**config.mk**
```make
export PLATFORM = ihp-sg13g2
export DESIGN_NAME = shift_seq_ctrl_flat
export DESIGN_NICKNAME = d
export VERILOG_FILES = /design/src/rtl/shift_seq_pkg.sv /design/src/rtl/shift_seq_ctrl_if.sv /design/src/rtl/shift_stage_var.sv /design/src/rtl/shift_seq_ctrl.sv /design/src/flat_wrapper.sv
export SDC_FILE = /design/constraint.sdc
export NUM_CORES = 1
export LEC_CHECK = 0
export ABC_CLOCK_PERIOD_IN_PS = 1340
export BUFFER_PORTS_ARGS = -buffer_cell sg13g2_buf_2
export CAP_MARGIN = 20
export CORE_MARGIN = 20
export CORE_UTILIZATION = 56
export DETAILED_ROUTE_END_ITERATION = 12
export GPL_ROUTABILITY_DRIVEN = 0
export PLACE_DENSITY = 0.88
export SLEW_MARGIN = 20
export SYNTH_ARGS = -nofsm -noshare
export SYNTH_HDL_FRONTEND = slang
export SYNTH_SLANG_ARGS = --single-unit
```
**constraint.sdc**
```tcl
create_clock -name clk -period 1.34 [get_ports clk]
set_input_delay 0.268 -clock clk [delete_from_list [all_inputs] [get_ports clk]]
set_output_delay 0.268 -clock clk [all_outputs]
set_load 0.01 [all_outputs]
```
**src/rtl/shift_seq_pkg.sv**
```systemverilog
// Shared encodings and defaults for the multi-cycle shift controller.
package shift_seq_pkg;

    localparam int DEFAULT_WIDTH = 32;

    typedef enum logic [1:0] {
        OP_SLL = 2'b00,
        OP_SRL = 2'b01,
        OP_ROR = 2'b10,
        OP_SRA = 2'b11
    } op_e;

    typedef enum logic [1:0] {
        IDLE  = 2'd0,
        SHIFT = 2'd1,
        DONE  = 2'd2
    } state_e;

endpackage

```
**src/rtl/shift_seq_ctrl_if.sv**
```systemverilog
// Request/result bundle between the ALU32 decode, the shift controller and the result mux.
interface shift_seq_ctrl_if #(
    parameter int WIDTH = 32,
    parameter int SHW   = $clog2(WIDTH)
) ();
    logic             in_valid;
    logic             in_ready;
    logic [1:0]       op;
    logic [WIDTH-1:0] data;
    logic [SHW-1:0]   shamt;
    logic             abort;
    logic             out_valid;
    logic             out_ready;
    logic [WIDTH-1:0] result;
    logic             busy;

    modport master (
        output in_valid, op, data, shamt, abort, out_ready,
        input  in_ready, out_valid, result, busy
    );

    modport slave (
        input  in_valid, op, data, shamt, abort, out_ready,
        output in_ready, out_valid, result, busy
    );
endinterface

```
**src/rtl/shift_stage_var.sv**
```systemverilog
// One combinational shift stage whose distance is 2^stage_i, selected per output bit.
module shift_stage_var
    import shift_seq_pkg::*;
#(
    parameter int WIDTH = DEFAULT_WIDTH,
    parameter int SHW   = $clog2(WIDTH),
    parameter int STW   = (SHW > 1) ? $clog2(SHW) : 1
) (
    input  logic [WIDTH-1:0] value_i,
    input  op_e              op_i,
    input  logic [STW-1:0]   stage_i,
    output logic [WIDTH-1:0] value_o
);

    logic [SHW-1:0] dist_s;
    logic [SHW-1:0] lo_idx_s;
    logic [SHW-1:0] hi_idx_s;

    assign dist_s = SHW'(1) << stage_i;

    // Index arithmetic wraps modulo WIDTH, so rotate falls out of the same mux as the shifts.
    always_comb begin
        value_o  = '0;
        lo_idx_s = '0;
        hi_idx_s = '0;
        for (int i = 0; i < WIDTH; i++) begin
            lo_idx_s = SHW'(i) - dist_s;
            hi_idx_s = SHW'(i) + dist_s;
            case (op_i)
                OP_SLL:  value_o[i] = (i >= int'(dist_s)) ? value_i[lo_idx_s] : 1'b0;
                OP_SRL:  value_o[i] = (i + int'(dist_s) < WIDTH) ? value_i[hi_idx_s] : 1'b0;
                OP_SRA:  value_o[i] = (i + int'(dist_s) < WIDTH) ? value_i[hi_idx_s] : value_i[WIDTH-1];
                OP_ROR:  value_o[i] = value_i[hi_idx_s];
                default: value_o[i] = 1'b0;
            endcase
        end
    end

endmodule

```
**src/rtl/shift_seq_ctrl.sv**
```systemverilog
// Multi-cycle shifter: one request in, five fixed power-of-two steps (MSB first), result held until taken.
module shift_seq_ctrl
    import shift_seq_pkg::*;
#(
    parameter int WIDTH = DEFAULT_WIDTH,
    parameter int SHW   = $clog2(WIDTH),
    parameter int STW   = (SHW > 1) ? $clog2(SHW) : 1
) (
    input  logic             clk,
    input  logic             rst,
    shift_seq_ctrl_if.slave  bus
);

    state_e           state_q,     state_d;
    logic [WIDTH-1:0] acc_q,       acc_d;
    op_e              op_q,        op_d;
    logic [SHW-1:0]   shamt_q,     shamt_d;
    logic [STW-1:0]   stage_q,     stage_d;
    logic [WIDTH-1:0] result_q,    result_d;
    logic             out_valid_q, out_valid_d;
    logic             in_ready_q,  in_ready_d;
    logic             busy_q,      busy_d;
    logic [WIDTH-1:0] stage_val_s;

    shift_stage_var #(.WIDTH(WIDTH), .SHW(SHW), .STW(STW)) u_stage (
        .value_i (acc_q),
        .op_i    (op_q),
        .stage_i (stage_q),
        .value_o (stage_val_s)
    );

    // abort must also block acceptance in the same cycle, hence the combinational gate.
    assign bus.in_ready  = in_ready_q & ~bus.abort;
    assign bus.out_valid = out_valid_q;
    assign bus.result    = result_q;
    assign bus.busy      = busy_q;

    // Next-state and datapath update; abort outranks the handshake.
    always_comb begin
        state_d     = state_q;
        acc_d       = acc_q;
        op_d        = op_q;
        shamt_d     = shamt_q;
        stage_d     = stage_q;
        result_d    = result_q;
        out_valid_d = out_valid_q;
        in_ready_d  = in_ready_q;
        busy_d      = busy_q;
        if (bus.abort && (state_q != IDLE)) begin
            state_d     = IDLE;
            acc_d       = '0;
            result_d    = '0;
            out_valid_d = 1'b0;
            in_ready_d  = 1'b1;
            busy_d      = 1'b0;
        end else begin
            case (state_q)
                IDLE: begin
                    if (bus.in_valid && !bus.abort) begin
                        acc_d      = bus.data;
                        op_d       = op_e'(bus.op);
                        shamt_d    = bus.shamt;
                        stage_d    = STW'(SHW - 1);
                        state_d    = SHIFT;
                        in_ready_d = 1'b0;
                        busy_d     = 1'b1;
                    end else begin
                        state_d = IDLE;
                    end
                end
                SHIFT: begin
                    if (shamt_q[stage_q]) begin
                        acc_d = stage_val_s;
                    end else begin
                        acc_d = acc_q;
                    end
                    if (stage_q == STW'(0)) begin
                        state_d     = DONE;
                        result_d    = acc_d;
                        out_valid_d = 1'b1;
                    end else begin
                        stage_d = stage_q - STW'(1);
                    end
                end
                DONE: begin
                    if (bus.out_ready) begin
                        state_d     = IDLE;
                        out_valid_d = 1'b0;
                        in_ready_d  = 1'b1;
                        busy_d      = 1'b0;
                    end else begin
                        state_d = DONE;
                    end
                end
                default: begin
                    state_d     = IDLE;
                    out_valid_d = 1'b0;
                    in_ready_d  = 1'b1;
                    busy_d      = 1'b0;
                end
            endcase
        end
    end

    // State and output registers with synchronous reset.
    always_ff @(posedge clk) begin
        if (rst) begin
            state_q     <= IDLE;
            acc_q       <= '0;
            op_q        <= OP_SLL;
            shamt_q     <= '0;
            stage_q     <= '0;
            result_q    <= '0;
            out_valid_q <= 1'b0;
            in_ready_q  <= 1'b1;
            busy_q      <= 1'b0;
        end else begin
            state_q     <= state_d;
            acc_q       <= acc_d;
            op_q        <= op_d;
            shamt_q     <= shamt_d;
            stage_q     <= stage_d;
            result_q    <= result_d;
            out_valid_q <= out_valid_d;
            in_ready_q  <= in_ready_d;
            busy_q      <= busy_d;
        end
    end

endmodule
```
**src/flat_wrapper.sv**
```systemverilog
// flat-port wrapper written by rule: the top's interface ports become plain ports
module shift_seq_ctrl_flat import shift_seq_pkg::*;
#(
    parameter int WIDTH = DEFAULT_WIDTH,
    parameter int SHW   = $clog2(WIDTH),
    parameter int STW   = (SHW > 1) ? $clog2(SHW) : 1
)
  (clk, rst, bus_in_valid, bus_op, bus_data, bus_shamt, bus_abort, bus_out_ready, bus_in_ready, bus_out_valid, bus_result, bus_busy);
  shift_seq_ctrl_if #(.WIDTH(WIDTH), .SHW(SHW)) bus_i ();
  input  logic clk;
  input  logic rst;
  input wire logic [$bits(bus_i.in_valid)-1:0] bus_in_valid;
  input wire logic [$bits(bus_i.op)-1:0] bus_op;
  input wire logic [$bits(bus_i.data)-1:0] bus_data;
  input wire logic [$bits(bus_i.shamt)-1:0] bus_shamt;
  input wire logic [$bits(bus_i.abort)-1:0] bus_abort;
  input wire logic [$bits(bus_i.out_ready)-1:0] bus_out_ready;
  output wire logic [$bits(bus_i.in_ready)-1:0] bus_in_ready;
  output wire logic [$bits(bus_i.out_valid)-1:0] bus_out_valid;
  output wire logic [$bits(bus_i.result)-1:0] bus_result;
  output wire logic [$bits(bus_i.busy)-1:0] bus_busy;
  assign bus_i.in_valid = bus_in_valid;
  assign bus_i.op = bus_op;
  assign bus_i.data = bus_data;
  assign bus_i.shamt = bus_shamt;
  assign bus_i.abort = bus_abort;
  assign bus_i.out_ready = bus_out_ready;
  assign bus_in_ready = bus_i.in_ready;
  assign bus_out_valid = bus_i.out_valid;
  assign bus_result = bus_i.result;
  assign bus_busy = bus_i.busy;
  shift_seq_ctrl #(.WIDTH(WIDTH), .SHW(SHW), .STW(STW)) u_core (.clk(clk), .rst(rst), .bus(bus_i));
endmodule
```
==> out/metrics.cfg, run 1 <==
[layout]
final_cell_area_um2 = 21000
layout-drive-gt1-share_pct = 31.1
fin_nets = 1639
final_common_cell = buf_1
fillers = 399
num_antenna_cells = 0
syn2layout_area_growth_pct = 52.1
final_cell_mix = buf_1, buf_2, o21ai_1

[clock_tree]
cts_made_buffers = 17
clk_pin_slew_worst_paths_ns = 0.03
cts.sinks = 79
clk_latency_ns = 0.33
cts_tree = done
htree_levels = 4
clk_path_buf_depth = 2
cts_hold_buf = 0
root_buffer = buf_8

[sta]
drv_fanout = 1
min_period_ns = 2.09
post-route-period-util_pct = 156
slew_violations = 0
finClkSkew_ns = 0.0117
fmax_mhz = 478
rsz0062_at_grt = true
layout_setup_ws_ns = -0.752
setup_violations = 78
finalHoldViolCount = 0
worst_pin_slew_ns = 0.509
tns_ns = -35.26
fin_hold_ws_ns = 0.137
slew_headroom_pct = 79.7

[worst_setup_path]
crit_type = register to register
worstSetupEndpointType = register
cp_data_arrival_time_ns = 2.27
cp_max_fo = 8
crit_top_cell = buf_8
slowest_stage = a221oi_1
cp_data_required_time_ns = 1.52
crit_path_start_kind = register
critPathMaxStageDelay_ns = 0.45
crit_path_cell_trace = buf_8 -> buf_1 -> buf_8 -> buf_8 -> nand2b_2 -> nor2_2 -> buf_8 -> a221oi_1 -> a21oi_2 -> o21ai_1 -> o21ai_1 -> a221oi_1

[run]
drv_cap = 0

[route]
wl_mm = 90.5
wl_per_cell_um = 56.8
post-route-drc-count = 174
vias_per_cell = 10.1
firstDrtPassIters = 13
postRouteAntennaNets = 0
initialDrtViolationCount = 4897
vias = 16200

[floorplanning]
nWellTaps = 0
initial_utilization_pct = 58.3
dieWidth_um = 197
io_pins = 79
placementRows = 40
die_h_um = 197
coreArea_um2 = 23700
die_area_um2 = 38800

[power_and_ir_drop]
power_density_nw_per_um2 = 498
ir_drop_mv = 34.3
p_leak_nw = 466
report.power.total_w = 0.0104

[global_route]
grtUsageTotal_pct = 25.8
antenna_found_initial = 0
grt_pass1_wl_mm = 108
grt-ovfl-total = 0
grt_max_degree = 17
grt_pass1_vias = 12900

[placement]
hpwl_mm = 42.1
numPortBuffers = 78
placed_cell_area_um2 = 17000

[logic_synthesis]
synthFlopType = dfrbpq_1
avgSynthCellArea_um2 = 13.2
yosysTopAreaCell = dfrbpq_1
synth_top_cells_by_area = dfrbpq_1, o21ai_1, a21oi_1, nor2_1, a221oi_1
synth_area_um2 = 13800
syn_inst = 1043
synth_seq_cells = 79
yosys_warnings = 1
synth-seq-area-share_pct = 28.1
synth.distinct_cells = 37
synth_top_area_share_pct = 28.1

[outcome]
status = finished, violations left
violations = design-rule violations, max-fanout violations, negative setup slack

[worst_hold_path]
hp-class = input port to register

## where the power goes
group          switching (W)  internal, W
logic                0.00248      0.00143
registers           0.000270      0.00347
clock network        0.00100      0.00180
total                0.00375      0.00670
## sequential cells by signal (all words and copies together) (netlist names)
signal                cells
u_core.acc_q             32
u_core.bus.busy           1
u_core.bus.out_valid      1
u_core.bus.result        32
u_core.in_ready_q         1
u_core.op_q               2
u_core.shamt_q            5
u_core.stage_q            3
u_core.state_q            2
## worst max-delay path: cells and delay by family, from the launching register on
family | cells | cell delay, ns
AND/OR/NAND/NOR | 2 | 0.14
flip-flops | 1 | 0.19
buffers and inverters | 5 | 0.45
AO/OA/AOI/OAI | 5 | 1.11
## final timing paths
path                                       startpoint                     to  slack [ns]  cells past startpoint
worst min-delay path                              rst      u_core.shamt_q[2]        0.14                      2
worst min register to register  u_core.bus.result[21]  u_core.bus.result[21]        0.33                      2
worst max-delay path                u_core.stage_q[1]       u_core.acc_q[12]       -0.75                     12
worst max register to register      u_core.stage_q[1]       u_core.acc_q[12]       -0.75                     12
## layout make-up
cell class                      instances  area [µm²]  share of cell area (%)
Sequential cell                        79        3880                    18.5
Multi-Input combinational cell        791        8740                    41.7
Clock inverter                          1        5.44                  0.0260
Tie cell                               79         573                    2.73
Clock buffer                           17         749                    3.57
Timing Repair Buffer                  593        6810                    32.5
Inverter                               34         209                   0.995
## what timing repair did
| action | 4_1_cts | 5_1_grt |
|---|---|---|
| pin swaps | 120 | 119 |
| setup buffers | 82 | 68 |
| gates resized for setup | 225 | 110 |
| setup endpoints to repair | 70 | 74 |
## logic make-up after synthesis
kind of cell	synth area share, %
AO/OA/AOI/OAI	28.3
other	0.0527
AND/OR/NAND/NOR	22.7
multiplexers	7.85
flip-flops	28.1
buffers and inverters	13.0
## per-stage QoR
stage	std cells	util, %	worst slack [ns]
finish	1594	88.6	-0.752
global route	1594	88.6	-0.655
floorplan	1121	-	0.0209
global placement	1445	72.0	-0.248
CTS	1542	84.3	-0.280
detailed placement	1447	72.0	-0.409
## cells in the mapped netlist, types with 4 or more instances
cell type and n:
a21o_1 22, a21oi_1 107, a221oi_1 52, a22oi_1 53
and2_1 19, and3_1 4, buf_1 57, buf_2 33
buf_4 29, buf_8 18, dfrbpq_1 79, inv_1 31
mux2_1 26, mux4_1 16, nand2_1 85, nand2_2 7
nand2b_1 13, nand3_1 38, nand4_1 10, nor2_1 111
nor2_2 6, nor2b_1 19, nor3_1 34, nor4_1 7
o21ai_1 144, or2_1 8
## metal layers
| metal | wire (µm) | vias up | track usage (%) |
|---|---|---|---|
| Metal3 | 27400 | 3024 | 33.9 |
| Metal4 | 26400 | 1731 | 20.2 |
| Metal5 | 11600 | - | 2.74 |
| Metal2 | 25100 | 6565 | 50.1 |
| Metal1 | - | 4842 | - |
No activity file was read; power rests on OpenSTA's default activity.
==> run 2: changes to the inputs <==
- REMOVE_ABC_BUFFERS: not set -> 1
==> run 2 against run 1 <==
  * The flow finishes with violations (max-fanout violations, negative setup slack)
  * Non-clock buffer count is 67 lower
  * Design area is 6.1% lower
  * Maximum frequency is 17% higher
  * Via count is 19% lower
  * Sequential power is 2% lower
  * Clock skew is 0.0063 ns lower
  * Global-route usage is 6.6 points lower
  * Sequential share of layout area is 1.2 points higher
  * Clock-buffer cell count stayed put
==> out/metrics.cfg, run 2 (same netlist as run 1, synthesis figures left out) <==
[power_and_ir_drop]
p_leak_nw = 468
p_seq_share_pct = 38.3
p_int_w = 0.00655
p_switching_w = 0.00306
swShare_pct = 31.9
report.power.total_w = 0.00961
p_comb_share_pct = 34.0
p_clk_share_pct = 27.7
power_density_nw_per_um2 = 488
ir_drop_mv = 15.3

[layout]
layout-drive-gt1-share_pct = 27.0
fin_nets = 1572
final_cell_area_um2 = 19700
final_cell_mix = buf_1, buf_2, o21ai_1
final_cell_count_no_fill = 1527
final_common_cell = buf_1
utilization_pct = 83.2
syn2layout_area_growth_pct = 42.9
num_antenna_cells = 0

[floorplanning]
initial_utilization_pct = 58.3
die_area_um2 = 38800
nWellTaps = 0
io_pins = 79
coreArea_um2 = 23700
placementRows = 40
dieWidth_um = 197
die_h_um = 197

[global_route]
grt_pass1_vias = 10900
grt_pass1_wl_mm = 82.9
grtUsageTotal_pct = 19.2
grt_max_degree = 17
antenna_found_initial = 0
grt-ovfl-total = 0

[route]
dr_wl_metal3_mm = 23.3
wl_metal2_mm = 21.8
initialDrtViolationCount = 2786
wl_metal4_mm = 17.8
wl_mm = 67.3
vias_per_cell = 8.57
wl_per_cell_um = 44.1
post-route-drc-count = 0
firstDrtPassIters = 10
vias = 13100
postRouteAntennaNets = 0

[placement]
placed_cells = 1429
numPortBuffers = 78
placed_cell_area_um2 = 16800
hpwl_mm = 38.2

[worst_setup_path]
cp_data_required_time_ns = 1.51
cp_max_fo = 4
worstSetupEndpointType = register
crit_type = register to register
crit_path_start_kind = register
cp_data_arrival_time_ns = 1.96

[clock_tree]
cts_made_buffers = 17
clk_path_buf_depth = 2
clk_pin_slew_worst_paths_ns = 0.03
root_buffer = buf_8
htree_levels = 4
clk_latency_ns = 0.31
cts.sinks = 79
cts_tree = done

[sta]
rsz0062_at_grt = true
fmax_mhz = 558
min_period_ns = 1.79
post-route-period-util_pct = 134
layout_setup_ws_ns = -0.453
worst_pin_slew_ns = 0.347
slew_headroom_pct = 86.1
finalHoldViolCount = 0
drv_fanout = 1
finClkSkew_ns = 0.00532
setup_violations = 69
slew_violations = 0

[worst_hold_path]
hp-class = input port to register

[outcome]
violations = max-fanout violations, negative setup slack
status = finished, violations left

[run]
drv_cap = 0

-- run 2: cell count changes in the layout (fill, tap and decap cells not counted), moves of 5 or more --
| cell | delta |
|---|---|
| a21oi_1 | +14 |
| a21oi_2 | -14 |
| buf_1 | -16 |
| buf_16 | -9 |
| buf_2 | -33 |
| buf_4 | +6 |
| buf_8 | -15 |
| nor2_1 | +5 |
| nor2_2 | -5 |
| nor3_1 | +8 |
| nor3_2 | -8 |
-- run 2: layer usage --
metal	up-vias	part of all wire, %	track usage [%]
Metal2	5499	32	42.0
Metal5	-	6.5	0.969
Metal1	4705	-	-
Metal4	671	26	9.42
Metal3	2209	35	27.0
-- run 2: worst max-delay path, stage by stage, from the launching register on --
cell and delay, ns:
dfrbpq_2 0.22, buf_8 0.10, nor2_2 0.11, nand3_1 0.15
buf_2 0.14, buf_1 0.12, nand2_1 0.09, o21ai_1 0.16
a221oi_1 0.28, buf_2 0.16, o21ai_1 0.11
-- run 2: area by class of cell --
type                       instances  area, µm²
clock inverter                     1       5.44
timing repair buffer             526       5720
tie                               79        573
clock buffer                      17        749
inverter                          34        196
multi-input combinational        791       8570
sequential                        79       3880
fill                             722       3970
-- run 2: timing repair --
item                       4_1_cts  5_1_grt
hold buffers                     0        0
setup buffers                   41       46
resized for setup              146      109
setup endpoints to repair       70       76
hold endpoints to repair         0        0
pin swaps                       98       93
-- run 2: through the flow --
| stage | hold WS (ns) | setup TNS, ns | setup WS, ns |
|---|---|---|---|
| CTS | 0.110 | -4.68 | -0.142 |
| global placement | 0.273 | -5.51 | -0.163 |
| finish | 0.125 | -18.51 | -0.453 |
| floorplan | 0.271 | -113.91 | -1.86 |
| global route | 0.102 | -19.15 | -0.443 |
| detailed placement | 0.275 | -21.12 | -0.440 |
-- run 2: power groups by stage --
stage	logic, W	registers [W]	clock network [W]
floorplan	0.00108	0.00371	0
global placement	0.00226	0.00366	0
detailed placement	0.00234	0.00367	0
CTS	0.00258	0.00364	0.00264
global route	0.00329	0.00368	0.00276
finish	0.00327	0.00368	0.00266
-- run 2: worst paths after layout --
path | from | to | slack [ns] | depth (start not counted)
worst max register to register | u_core.stage_q[1] | u_core.acc_q[22] | -0.45 | 10
worst max-delay path | u_core.stage_q[1] | u_core.acc_q[22] | -0.45 | 10
worst min register to register | u_core.bus.result[18] | u_core.bus.result[18] | 0.29 | 2
worst min-delay path | rst | u_core.stage_q[1] | 0.13 | 2
==> run 3: changes to the inputs <==
- BUFFER_PORTS_ARGS: -buffer_cell sg13g2_buf_2 -> -buffer_cell sg13g2_buf_1
- CORE_UTILIZATION: 56 -> 30
- PLACE_DENSITY: 0.88 -> 0.56
==> run 3 against run 2 <==
  * The flow still finishes with violations (max-fanout violations, negative setup slack)
  * Cell count fell by 0.26%
  * Clock power barely moved
  * Clock skew hardly changed
  * Critical path depth grew 1
  * Die area up 67%
  * Sequential cell count unchanged
  * First-iteration DRC count decreased by 61%
  * Combinational power fell by 11%
  * Power down 4.3%
  * Critical path type unchanged
  * Highest routed layer unchanged
==> out/metrics.cfg, run 3 (same netlist as run 1, synthesis figures left out) <==
[floorplanning]
dieWidth_um = 254
die_area_um2 = 64700
coreArea_um2 = 44500
io_pins = 79
placementRows = 55
initial_utilization_pct = 31.0
die_h_um = 254
nWellTaps = 0

[clock_tree]
cts.sinks = 79
root_buffer = buf_8
cts_made_buffers = 17
htree_levels = 4
cts_tree = done
clk_latency_ns = 0.31
cts_hold_buf = 0
clk_pin_slew_worst_paths_ns = 0.03
clk_path_buf_depth = 2

[sta]
slew_headroom_pct = 87.8
finClkSkew_ns = 0.00496
drv_fanout = 1
fmax_mhz = 647
layout_setup_ws_ns = -0.205
rsz0062_at_grt = true
finalHoldViolCount = 0
min_period_ns = 1.54
post-route-period-util_pct = 115
slew_violations = 0
setup_violations = 66
worst_pin_slew_ns = 0.307
fin_hold_ws_ns = 0.133

[worst_setup_path]
worstSetupEndpointType = register
crit_path_start_kind = register
cp_data_required_time_ns = 1.53
crit_type = register to register
cp_data_arrival_time_ns = 1.73
cp_max_fo = 8

[route]
vias_per_cell = 6.64
vias = 10100
wl_mm = 52.8
post-route-drc-count = 0
postRouteAntennaNets = 0
initialDrtViolationCount = 1084
wl_per_cell_um = 34.7
firstDrtPassIters = 5

[placement]
pre_cts_ws_ns = -0.377
numPortBuffers = 78
placed_cell_area_um2 = 16900
hpwl_mm = 42.4
placed_cells = 1454

[run]
drv_cap = 0

[global_route]
grtUsageTotal_pct = 10.6
antenna_found_initial = 0
grt_pass1_wl_mm = 75.8
grt_max_degree = 17
grt-ovfl-total = 0
grt_pass1_vias = 9928

[layout]
multi_input_area_um2 = 8500
regArea_um2 = 3880
final_cell_mix = buf_1, o21ai_1, buf_2
final_common_cell = buf_1
fin_nets = 1568
fillers = 2890
syn2layout_area_growth_pct = 40.1
final_cell_area_um2 = 19300
num_antenna_cells = 0
final_cell_count_no_fill = 1523
layout-drive-gt1-share_pct = 21.5

[outcome]
violations = max-fanout violations, negative setup slack
status = finished, violations left

[worst_hold_path]
hp-class = input port to register

[power_and_ir_drop]
p_leak_nw = 1680
ir_drop_mv = 24.4
power_density_nw_per_um2 = 476

run 3: changes by cell type in the layout (fill, tap and decap cells not counted), moves of 3 or more:
cell and delta:
nor2_1 +7, buf_8 +10, nor2_2 -7, buf_2 -67, buf_4 -3, a21oi_2 -5, buf_16 -8, nand2b_1 +3
a21oi_1 +5, buf_1 +64, nand2b_2 -3
run 3: worst paths after layout:
check	start	to	slack [ns]	cells past startpoint
max	u_core.stage_q[0]	u_core.bus.result[7]	-0.20	11
min reg2reg	u_core.bus.result[18]	u_core.bus.result[18]	0.28	2
max reg2reg	u_core.stage_q[0]	u_core.bus.result[7]	-0.20	11
min	bus_shamt[3]	u_core.shamt_q[3]	0.13	3
run 3: report_power, final:
| part | internal (W) | switching (W) |
|---|---|---|
| logic | 0.00127 | 0.00165 |
| clock network | 0.00179 | 0.000840 |
| registers | 0.00347 | 0.000177 |
run 3: repair_timing:
action	4_1_cts	5_1_grt
setup buffers	40	17
gates resized for setup	151	71
setup endpoints to repair	69	67
pin swaps	96	69
run 3: cell type report:
class	instances	share of cell area [%]
Inverter	34	1.04
Timing Repair Buffer	522	28.0
Multi-Input combinational cell	791	44.0
Clock buffer	17	3.88
Sequential cell	79	20.1
Tie cell	79	2.97
Clock inverter	1	0.0282
run 3: metrics by stage:
step	setup TNS (ns)	utilization, %	power (W)
2_1_floorplan	-113.91	-	0.00479
3_3_place_gp	-14.31	37.9	0.00613
3_5_place_dp	-16.64	37.9	0.00613
4_1_cts	-4.65	42.2	0.00901
5_1_grt	-12.49	43.4	0.00954
6_report	-7.67	43.4	0.00920
run 3: layer usage:
layer / vias to the layer above / part of all wire (%) / GRT usage (%) / wire (µm)
Metal4: 33 / 11 / 0.789 / 5910
Metal5: - / 0.60 / 0.0956 / 319
Metal1: 4705 / - / - / -
Metal2: 4656 / 41 / 23.5 / 21400
Metal3: 717 / 48 / 18.4 / 25200
run 3: worst max-delay path: stages (launching register included):
cell and delay, ns:
dfrbpq_2 0.20, buf_8 0.10, or2_2 0.18, buf_8 0.09
o21ai_1 0.19, buf_1 0.13, buf_1 0.09, nor2_2 0.05
nor4_2 0.13, buf_2 0.12, o21ai_1 0.07, nor2b_2 0.09
